[src/rtl/matmul_job_scheduler.sv]
// matmul_job_scheduler: queues matmul job descriptors and runs the 4x4 systolic
//   matmul through PE clear -> start -> wait done -> clear done, one job at a time.
// Ports: clk/resetn; host push job_valid/job_ready + job_addr_*/job_stride_*;
//   matmul side mm_address_*/mm_address_stride_*, mm_pe_resetn, mm_start_reg,
//   mm_clear_done_reg, mm_done; status busy, fifo_count, jobs_done, irq, err_timeout,
//   irq_clear.
// Option: define MATMUL_SCHED_TIMEOUT_EN to build the WAIT watchdog (TIMEOUT_CYCLES).

// Generic descriptor FIFO: W-bit entries, DEPTH deep (power of two).
// Latency: a pushed entry is visible at the head on the next cycle (no bypass).
// Backpressure: push_rdy = count < DEPTH; pop must only be asserted when count != 0.
module matmul_sched_fifo #(
  parameter int W     = 8,
  parameter int DEPTH = 4,
  parameter int CW    = $clog2(DEPTH) + 1
) (
  input  logic          clk,
  input  logic          resetn,
  input  logic          push_vld,
  input  logic [W-1:0]  push_dat,
  output logic          push_rdy,
  input  logic          pop,
  output logic [W-1:0]  pop_dat,
  output logic [CW-1:0] count
);
  localparam int PW = $clog2(DEPTH);

  logic [W-1:0]  mem_q [DEPTH];
  logic [PW-1:0] wr_ptr_q;
  logic [PW-1:0] rd_ptr_q;
  logic [CW-1:0] count_q;
  logic          push;

  assign push_rdy = (count_q < CW'(DEPTH));
  assign push     = push_vld && push_rdy;
  assign pop_dat  = mem_q[rd_ptr_q];
  assign count    = count_q;

  // Storage carries no reset: entries are only read once count says they are valid.
  always_ff @(posedge clk) begin
    if (push) mem_q[wr_ptr_q] <= push_dat;
  end

  always_ff @(posedge clk or negedge resetn) begin
    if (!resetn) begin
      wr_ptr_q <= '0;
      rd_ptr_q <= '0;
      count_q  <= '0;
    end else begin
      if (push) wr_ptr_q <= wr_ptr_q + PW'(1);
      if (pop)  rd_ptr_q <= rd_ptr_q + PW'(1);
      case ({push, pop})
        2'b10:   count_q <= count_q + CW'(1);
        2'b01:   count_q <= count_q - CW'(1);
        default: count_q <= count_q;
      endcase
    end
  end
endmodule

// Job scheduler top: pops descriptors and sequences the matmul control handshake.
// Latency: push at edge 0 -> pop edge 1 -> PE clear cycle 2 -> start cycle 3 -> WAIT.
// Backpressure: job_ready drops while the FIFO is full; jobs advance only on mm_done.
module matmul_job_scheduler #(
  parameter int DEPTH          = 4,
  parameter int AWIDTH         = 10,
  parameter int STRIDE_WIDTH   = 8,
  parameter int TIMEOUT_CYCLES = 1024
) (
  input  logic                      clk,
  input  logic                      resetn,
  input  logic                      job_valid,
  output logic                      job_ready,
  input  logic [AWIDTH-1:0]         job_addr_a,
  input  logic [AWIDTH-1:0]         job_addr_b,
  input  logic [AWIDTH-1:0]         job_addr_c,
  input  logic [STRIDE_WIDTH-1:0]   job_stride_a,
  input  logic [STRIDE_WIDTH-1:0]   job_stride_b,
  input  logic [STRIDE_WIDTH-1:0]   job_stride_c,
  output logic [AWIDTH-1:0]         mm_address_mat_a,
  output logic [AWIDTH-1:0]         mm_address_mat_b,
  output logic [AWIDTH-1:0]         mm_address_mat_c,
  output logic [STRIDE_WIDTH-1:0]   mm_address_stride_a,
  output logic [STRIDE_WIDTH-1:0]   mm_address_stride_b,
  output logic [STRIDE_WIDTH-1:0]   mm_address_stride_c,
  output logic                      mm_pe_resetn,
  output logic                      mm_start_reg,
  output logic                      mm_clear_done_reg,
  input  logic                      mm_done,
  output logic                      busy,
  output logic [$clog2(DEPTH):0]    fifo_count,
  output logic [7:0]                jobs_done,
  output logic                      irq,
  input  logic                      irq_clear,
  output logic                      err_timeout
);
  typedef struct packed {
    logic [AWIDTH-1:0]       addr_a;
    logic [AWIDTH-1:0]       addr_b;
    logic [AWIDTH-1:0]       addr_c;
    logic [STRIDE_WIDTH-1:0] stride_a;
    logic [STRIDE_WIDTH-1:0] stride_b;
    logic [STRIDE_WIDTH-1:0] stride_c;
  } job_t;

  typedef enum logic [2:0] {
    ST_IDLE, ST_PE_CLR, ST_START, ST_WAIT, ST_CLEAR
  } state_e;

  state_e state_q, state_d;
  job_t   push_job, head_job, job_q;
  logic   pop;
  logic   timeout_hit;
  logic   pe_resetn_q, pe_resetn_d;
  logic   start_q, start_d;
  logic   clear_done_q, clear_done_d;
  logic   busy_q, busy_d;
  logic   irq_q;
  logic   irq_set;
  logic [7:0] jobs_done_q;

  assign push_job = {job_addr_a, job_addr_b, job_addr_c,
                     job_stride_a, job_stride_b, job_stride_c};

  matmul_sched_fifo #(
    .W     ($bits(job_t)),
    .DEPTH (DEPTH)
  ) u_fifo (
    .clk      (clk),
    .resetn   (resetn),
    .push_vld (job_valid),
    .push_dat (push_job),
    .push_rdy (job_ready),
    .pop      (pop),
    .pop_dat  (head_job),
    .count    (fifo_count)
  );

  assign pop = (state_q == ST_IDLE) && (fifo_count != '0);

  // State register
  always_ff @(posedge clk or negedge resetn) begin
    if (!resetn) state_q <= ST_IDLE;
    else         state_q <= state_d;
  end

  // Next-state logic
  always_comb begin
    state_d = state_q;
    case (state_q)
      ST_IDLE:   if (fifo_count != '0) state_d = ST_PE_CLR;
      ST_PE_CLR: state_d = ST_START;
      ST_START:  state_d = ST_WAIT;
      ST_WAIT:   if (mm_done || timeout_hit) state_d = ST_CLEAR;
      ST_CLEAR:  state_d = ST_IDLE;
      default:   state_d = ST_IDLE;
    endcase
  end

  // Output decode from the next state so every control output is a flop that
  // lines up with the state it belongs to.
  always_comb begin
    pe_resetn_d  = (state_d != ST_PE_CLR);
    start_d      = (state_d == ST_START);
    clear_done_d = (state_d == ST_CLEAR);
    busy_d       = (state_d != ST_IDLE);
  end

  // irq is set on entry to CLEAR and held set through the CLEAR cycle, so an
  // irq_clear landing on either of those edges loses to the set.
  assign irq_set = clear_done_d || clear_done_q;

  always_ff @(posedge clk or negedge resetn) begin
    if (!resetn) begin
      pe_resetn_q  <= 1'b1;
      start_q      <= 1'b0;
      clear_done_q <= 1'b0;
      busy_q       <= 1'b0;
      jobs_done_q  <= '0;
      irq_q        <= 1'b0;
      job_q        <= '0;
    end else begin
      pe_resetn_q  <= pe_resetn_d;
      start_q      <= start_d;
      clear_done_q <= clear_done_d;
      busy_q       <= busy_d;
      if (pop) job_q <= head_job;
      // A completed job counts only via mm_done, never via the watchdog.
      if (state_q == ST_WAIT && mm_done) jobs_done_q <= jobs_done_q + 8'd1;
      if (irq_set)        irq_q <= 1'b1;
      else if (irq_clear) irq_q <= 1'b0;
    end
  end

`ifdef MATMUL_SCHED_TIMEOUT_EN
  localparam int TCW = $clog2(TIMEOUT_CYCLES + 1);

  logic [TCW-1:0] wait_cnt_q;
  logic           to_job_q;
  logic           err_q;

  // Counter sits at zero outside WAIT, so it restarts on every WAIT entry.
  assign timeout_hit = (state_q == ST_WAIT) && !mm_done &&
                       (wait_cnt_q == TCW'(TIMEOUT_CYCLES - 1));

  always_ff @(posedge clk or negedge resetn) begin
    if (!resetn) begin
      wait_cnt_q <= '0;
      to_job_q   <= 1'b0;
      err_q      <= 1'b0;
    end else begin
      if (state_q == ST_WAIT) wait_cnt_q <= wait_cnt_q + TCW'(1);
      else                    wait_cnt_q <= '0;
      if (timeout_hit)                to_job_q <= 1'b1;
      else if (state_q == ST_CLEAR)   to_job_q <= 1'b0;
      // Same set-wins window as irq: the timeout edge plus the CLEAR cycle.
      if (timeout_hit || (state_q == ST_CLEAR && to_job_q)) err_q <= 1'b1;
      else if (irq_clear)                                   err_q <= 1'b0;
    end
  end

  assign err_timeout = err_q;
`else
  logic unused_timeout_cfg;
  assign unused_timeout_cfg = ^TIMEOUT_CYCLES;
  assign timeout_hit        = 1'b0;
  assign err_timeout        = 1'b0;
`endif

  assign mm_address_mat_a    = job_q.addr_a;
  assign mm_address_mat_b    = job_q.addr_b;
  assign mm_address_mat_c    = job_q.addr_c;
  assign mm_address_stride_a = job_q.stride_a;
  assign mm_address_stride_b = job_q.stride_b;
  assign mm_address_stride_c = job_q.stride_c;
  assign mm_pe_resetn        = pe_resetn_q;
  assign mm_start_reg        = start_q;
  assign mm_clear_done_reg   = clear_done_q;
  assign busy                = busy_q;
  assign jobs_done           = jobs_done_q;
  assign irq                 = irq_q;
endmodule

[config.mk]
export PLATFORM = ihp-sg13g2
export DESIGN_NAME = matmul_job_scheduler
export DESIGN_NICKNAME = d
export VERILOG_FILES = /design/src/rtl/matmul_job_scheduler.sv
export SDC_FILE = /design/constraint.sdc
export NUM_CORES = 1
export LEC_CHECK = 0
export CAP_MARGIN = 20
export CORE_MARGIN = 20
export CORE_UTILIZATION = 65
export DETAILED_ROUTE_END_ITERATION = 7
export DONT_BUFFER_PORTS = 1
export GPL_ROUTABILITY_DRIVEN = 0
export PLACE_DENSITY = 0.86
export SYNTH_ARGS = -nofsm -noshare
export SYNTH_HDL_FRONTEND = slang
export SYNTH_SLANG_ARGS = --single-unit
[constraint.sdc]
create_clock -name clk -period 1.8 [get_ports clk]
set_input_delay 0.18 -clock clk [delete_from_list [all_inputs] [get_ports clk]]
set_output_delay 0.18 -clock clk [all_outputs]
set_load 0.005 [all_outputs]
# After elaboration in Yosys (flattened, before gate mapping)
# Memory sizes are Yosys's and may differ from the RTL's. A register that Yosys moved wholly into a read port is not among the register bits.
# Cells that the tools add are included.
# totals
register_bits,23
ram_bits,216
inputBits,59
output_inout_bits,72
memories,1
# op_classes
add_sub_neg,5
order_cmp,1
n_eq_ne,8
n_mux,8
n_reduce_logical,10
# memory_table
memory,words,word_bits,read_ports,rd_clocked_by_memory_dff,write_ports,line,text
u_fifo.mem_q,4,54,1,1,1,28,logic [W-1:0] mem_q [DEPTH];
# ops
cell,n
3-bit case mux with 4 select lines,1
"3-bit by 2-bit == test with 1-bit output, second input constant",3
"8-bit by 1-bit adder with 8-bit output, second input constant",1
3-bit 2-to-1 mux,2
3-bit case mux with 2 select lines,1
3-bit nonzero test,2
"2-bit by 1-bit adder with 2-bit output, second input constant",2
1-bit 2-to-1 mux,4
2-bit nonzero test,2
"3-bit by 1-bit adder with 3-bit output, second input constant",1
"3-bit by 1-bit == test with 1-bit output, second input constant",1
"3-bit == test, second input constant",1
1-bit logical AND,3
3-bit logical NOT,1
"3-bit < comparator, second input constant",1
"3-bit by 1-bit inequality test with 1-bit output, second input constant",1
"3-bit by 1-bit subtractor with 3-bit output, second input constant",1
"2-bit by 1-bit == test with 1-bit output, second input constant",1
"2-bit == test, second input constant",1
1-bit logical NOT,1
1-bit logical OR,1

# Depth between registers and ports, before layout
# Gate-level depths: netlist of run 1.
# depth
word_depth,6
mapped_depth,7

# Cells and area by module
# Synthesis of run 1 repeated with hierarchy kept, for this count alone.
# hier_totals
hier_cells,724
hier_area_um2,23318.6
# by_module_without_submodules
module,n_inst,cells_per_inst,area_each_um2,seq_area_each_um2
matmul_sched_fifo,1,557,18363.5,10924.5
matmul_job_scheduler,1,167,4955.1,3380.2

# Least setup slack after synthesis of run 1
# No wires, ideal clock.
# synth_path
path_kind,flip-flop to flip-flop
from,"reg, netlist name mm_clear_done_reg"
to,"reg, netlist name mm_address_mat_b[0]"
t_arrival_ns,0.887
t_required_ns,1.678
slack_ns,0.792
stages_incl_launch_ff,8
period_less_slack_ns,1.008
cell_sequence,dfrbpq_1 > or3_1 > buf_4 > nor2_2 > buf_8 > buf_16 > buf_8 > mux2_1

==> results_dict.tcl, run 1 <==
set metrics [dict create \
    rsz0062_at_grt "false" \
    fin_crit_ps 1390 \
    p_total_mw 24.6 \
    antenna_found_initial 0 \
    drv_slew 0 \
    dp_hpwl_mm 25.3 \
    die_h_um 227 \
    cts_max_level 3 \
    finalCritPeriodShare_pct 77.2 \
    drt_first_pass_iters 4 \
    fin_skew_ps 8.05 \
    tritoncts "built" \
    worstPathMaxFanout 8 \
    tightestPinTransition_ps 516 \
    cp_top_family "buffers and inverters" \
    cp.arrival_ps 1570 \
    finalSetupViolations 0 \
    setup_slack_ps 411 \
    synth_seq_area_share_pct 62.6 \
    grt_max_degree 75 \
    status "finished with violations" \
    cp.required_ps 1980 \
    root_buffer "buf_8" \
    largest_reg_flops 216 \
    top_register "u_fifo.mem_q" \
    cts_buffers 46 \
    relSlewSlack_pct 79.4 \
    dp_slack_ps 452 \
    path_class "register to register" \
    clk_pin_slew_ps 20 \
    crit_start "u_fifo.rd_ptr_q[0]" \
    fmax_mhz 720 \
    drv_fanout 1 \
    cts_buffer_depth 3 \
    io_pins 131 \
    crit_chain "buf_2 > buf_1 > mux4_1 > mux2_1" \
    slowest_stage "mux4_1" \
    dr_wl_metal4_um 281 \
    setup-tns-final_ps 0 \
    rows 48 \
    drtAntennaViolNets 0 \
    hold-worst-slack_ps -16.3 \
    slowest_delay_ps 340 \
    p_leak_nw 669 \
    p_per_area_nw_per_um2 901 \
    synth.avg_cell_area_um2 31.5 \
    vias 6419 \
    grt_pass1_wl_mm 54.9 \
    gr-usage-all-layers_pct 9.23 \
    metal3WireLength_mm 15.7 \
    ir_drop_mv 10.4 \
    metal2_length_mm 20.2 \
    critPathBufInv 2 \
    cap_violations 0 \
    worstReg2RegStart "u_fifo.rd_ptr_q[0]" \
    nets 1140 \
    vias_per_cell 5.93 \
    ys_ff_latch 292 \
    design_area_um2 27300 \
    die_w_um 227 \
    finalHoldViolations 8 \
    initial_core_util_pct 67.3 \
    drtIter0Drc 217 \
    start_kind "register" \
    postSynthCellCount 726 \
    grt.overflow.total 0 \
    drc 0 \
    syn_area_um2 22800 \
    dieArea_um2 51700 \
    cts_sinks 292 \
    antenna_cells 0 \
    grt_pass1_vias 7268 \
    taps 0 \
    post_dp_cell_area_um2 24200 \
    areaGrowthSynthToFinish_pct 19.7 \
    ys_warn_count 1 \
    port_buffers 0 \
    synth_cell_types 31 \
    fp.coreArea_um2 34000 \
    drt-total-wl_mm 36.2 \
    wire_per_inst_um 33.4 \
    violations "hold timing, fanout limit" \
    clkLatencyLatePin_ps 310 \
    end_kind "register" \
    drive_gt1_share_pct 8.22 \
    hold_path_class "primary input to async pin" \
]
where the power goes:
part,internal [mW],switching [mW],total [mW]
clock network,3.59,1.81,5.40
registers,12.9,1.26,14.2
logic,3.43,1.62,5.04
total,20.0,4.69,24.6
through the flow:
step,utilization [%],cells
final,80.5,1083
after CTS,80.0,1072
after global routing,80.5,1083
after floorplan,-,941
after detailed placement,71.2,964
after global placement,71.2,964
path summary, 6_finish.rpt:
path                                           to  slack [ps]  cells past startpoint
max                        mm_address_stride_b[4]         410                      4
min                        mm_address_stride_c[5]         -20                      0
max reg2reg                mm_address_stride_b[4]         410                      4
min reg2reg                          jobs_done[3]         310                      1
max in group asynchronous     mm_address_mat_c[1]         930                      1
min in group clk                       state_q[0]          50                      2
cells in the mapped netlist:
| master | number | area (µm²) |
|---|---|---|
| buf_16 | 1 | 45.4 |
| inv_1 | 4 | 21.8 |
| mux2_1 | 270 | 4900 |
| nor2b_1 | 1 | 9.07 |
| nand2b_2 | 1 | 14.5 |
| dfrbpq_1 | 292 | 14300 |
| or2_1 | 1 | 9.07 |
| buf_8 | 28 | 660 |
| nor2_1 | 4 | 29.0 |
| buf_1 | 7 | 50.8 |
| nor3_2 | 3 | 49.0 |
| nor3_1 | 3 | 27.2 |
| o21ai_1 | 3 | 27.2 |
| or3_1 | 3 | 38.1 |
| nor2b_2 | 1 | 12.7 |
| and3_1 | 2 | 25.4 |
| nand2_2 | 1 | 10.9 |
| mux4_1 | 54 | 2060 |
| buf_2 | 3 | 27.2 |
| nand2_1 | 7 | 50.8 |
| a21oi_1 | 3 | 27.2 |
| nor4_2 | 1 | 21.8 |
| nand4_1 | 1 | 10.9 |
| tiehi | 1 | 7.26 |
| xnor2_1 | 9 | 131 |
| nand3_1 | 3 | 27.2 |
| tielo | 1 | 7.26 |
| nor2_2 | 3 | 32.7 |
| xor2_1 | 5 | 72.6 |
| nand2b_1 | 1 | 9.07 |
| buf_4 | 9 | 131 |
cells by family after synthesis:
logic type | Yosys count | share of synthesized area (%)
AOI/OAI and AO/OA | 6 | 0.238
buffers and inverters | 52 | 4.10
DFF | 292 | 62.6
muxes | 324 | 30.4
and+or+nand+nor | 36 | 1.65
other | 2 | 0.0635
xor gates and xnor gates | 14 | 0.889
metal layers:
layer | vias to the layer above | GRT usage (%) | share of wire, %
Metal1 | 3465 | - | -
Metal2 | 2907 | 23.4 | 56
Metal3 | 47 | 14.5 | 43
Metal4 | 0 | 0 | 0.78
Metal5 | - | 0 | 0
timing repair:
action                                 4_1_cts  5_1_grt
gates resized for setup                      0        0
setup buffers                                0        0
endpoints found under the hold margin      206       27
hold buffers                                58       11
cells in the final DEF (no fill, tap or decap), types with 2 or more instances in the layout:
cell type,count
xnor2_1,9
dlygate4sd3_1,69
tiehi,216
nand2_1,7
nor3_2,3
dfrbpq_1,292
buf_16,40
nor2_2,3
a21oi_1,3
mux2_1,270
xor2_1,5
inv_1,4
buf_8,16
and3_1,2
nor3_1,3
mux4_1,54
buf_4,4
buf_2,18
buf_1,42
or3_1,3
nand3_1,3
nor2_1,4
o21ai_1,3
cell type report:
class / count / area (µm²)
flip-flops and latches: 292 / 14300
multi-input cells: 380 / 7590
fillers: 1021 / 6620
clock buffers: 49 / 2030
repair buffers: 140 / 1820
tie cells: 217 / 1570
inverters: 4 / 21.8
clock inverters: 1 / 10.9
Power figures use the tool's default switching activity.
==> run 2, diff against run 1 <==
Settings changed: CORE_UTILIZATION 65 to 61, PLACE_DENSITY 0.86 to 0.81.
Clock period 1.8 ns to 1.3 ns, I/O delays scaled along.
==> run 2 against run 1 <==
  * The run ends with hold timing unresolved
  * Clock skew rose by 0.57 ps
  * Global-route usage decreased by 0.47 points
  * Cell area grew 0.19%
  * Critical path depth rose by 1
  * Critical endpoint is now mm_address_stride_a[4]
  * Sequential power rose by 38%
  * Wire length about the same
  * Non-clock buffer count is the same
==> results_dict.tcl, run 2 (same netlist as run 1, synthesis figures left out) <==
set metrics [dict create \
    grt_pass1_wl_mm 55.7 \
    fin_crit_ps 1220 \
    drc 0 \
    fmax_mhz 818 \
    power_frac_clock_pct 21.8 \
    tritoncts "built" \
    p_total_mw 34.3 \
    vias 6418 \
    start_kind "register" \
    post_dp_cell_area_um2 24400 \
    io_pins 131 \
    cp.required_ps 1480 \
    cts_buffer_depth 3 \
    setup_slack_ps 77.0 \
    drive_gt1_share_pct 10.2 \
    placed_cells 971 \
    port_buffers 0 \
    regArea_um2 14300 \
    cap_violations 0 \
    metal2_length_mm 19.8 \
    vias_per_cell 5.93 \
    design_area_um2 27400 \
    dp_hpwl_mm 25.6 \
    root_buffer "buf_8" \
    drt-total-wl_mm 36.2 \
    dieArea_um2 54500 \
    fill_cells 1259 \
    cts_sinks 292 \
    relSlewSlack_pct 89.5 \
    hold_path_class "primary input to async pin" \
    swShare_pct 19.1 \
    comb_power_share_pct 21.1 \
    finalCritPeriodShare_pct 94.1 \
    initial_core_util_pct 62.6 \
    ir_drop_mv 15.2 \
    drt_first_pass_iters 4 \
    end_kind "register" \
    finalHoldViolations 53 \
    antenna_found_initial 0 \
    die_w_um 234 \
    power_switching_mw 6.54 \
    fin_skew_ps 8.62 \
    cp.arrival_ps 1400 \
    finalSetupViolations 0 \
    cts_max_level 3 \
    tightestPinTransition_ps 264 \
    top_register "u_fifo.mem_q" \
    nets 1140 \
    final_cell_mix "dfrbpq_1 (292), mux2_1 (270), tiehi (216)" \
    metal3WireLength_mm 16.2 \
    status "finished with violations" \
    taps 0 \
    stdcell_count 1083 \
    p_int_mw 27.8 \
    dr_wl_metal4_um 188 \
    path_class "register to register" \
    drtIter0Drc 257 \
    drv_fanout 0 \
    p_leak_nw 815 \
    rows 50 \
    p_per_area_nw_per_um2 1250 \
    clkLatencyLatePin_ps 300 \
    clk_pin_slew_ps 20 \
    drv_slew 0 \
    pwr-share-seq_pct 57.1 \
    gr-usage-all-layers_pct 8.77 \
    die_h_um 234 \
    antenna_cells 0 \
    dp_slack_ps 78.5 \
    layout_commonest_cell "dfrbpq_1" \
    drtAntennaViolNets 0 \
    multi_input_area_um2 7590 \
    grt_pass1_vias 7286 \
    grt.overflow.total 0 \
    areaGrowthSynthToFinish_pct 19.9 \
    violations "hold timing" \
    wire_per_inst_um 33.4 \
    fp.coreArea_um2 36500 \
    cts_buffers 46 \
    hold-worst-slack_ps -47.5 \
    worstPathMaxFanout 8 \
    grt_max_degree 57 \
    largest_reg_flops 216 \
]
==> run 2: per-layer routing <==
layer	vias up	share of wire (%)	GRT usage, %
Metal1	3453	-	-
Metal2	2929	55	21.5
Metal3	36	45	14.3
Metal4	0	0.52	0
Metal5	-	0	0
==> run 2: cell type report <==
| class | instances | area share [%] |
|---|---|---|
| Inverter | 4 | 0.0795 |
| Multi-Input combinational cell | 380 | 27.7 |
| Tie cell | 217 | 5.75 |
| Clock inverter | 1 | 0.0397 |
| Clock buffer | 49 | 7.40 |
| Sequential cell | 292 | 52.2 |
| Timing Repair Buffer | 140 | 6.82 |
==> run 2: final timing paths <==
kind	from	endpoint	slack, ps	cells after the start
worst max-delay path	state_q[0]	mm_address_stride_a[4]	80	5
worst min-delay path	resetn	jobs_done[2]	-50	0
worst max register to register	state_q[0]	mm_address_stride_a[4]	80	5
worst min register to register	jobs_done[7]	jobs_done[7]	310	1
max in group asynchronous	resetn	mm_address_mat_a[9]	560	2
min in group clk	mm_done	mm_clear_done_reg	30	2
==> run 2: power by group through the flow <==
| stage | Clock (mW) | Combinational, mW | Sequential [mW] |
|---|---|---|---|
| 2_1_floorplan | 0 | 6.11 | 19.0 |
| 4_1_cts | 7.54 | 7.28 | 19.6 |
| 3_5_place_dp | 0 | 7.06 | 19.7 |
| 6_report | 7.48 | 7.25 | 19.6 |
| 3_3_place_gp | 0 | 6.88 | 19.6 |
| 5_1_grt | 7.84 | 7.80 | 20.0 |
==> run 2: worst max-delay path: stages (launching register included) <==
cell	delay [ps]
dfrbpq_1	210
or3_1	240
nor2_2	120
buf_2	170
buf_4	170
mux2_1	190
==> run 2: through the flow <==
stage,util [%],hold slack (ps),TNS [ps]
after floorplan,-,227,0
after global placement,66.8,261,0
after detailed placement,66.8,262,0
after CTS,75.0,0.0619,0
after global routing,75.1,9.16,-0.862
final,75.1,-47.5,0
==> run 2: what timing repair did <==
| item | CTS | global route |
|---|---|---|
| endpoints found under the setup margin | 0 | 15 |
| endpoints found under the hold margin | 240 | 0 |
| setup buffers | 0 | 0 |
| hold buffers | 59 | 0 |
| gates resized for setup | 0 | 2 |
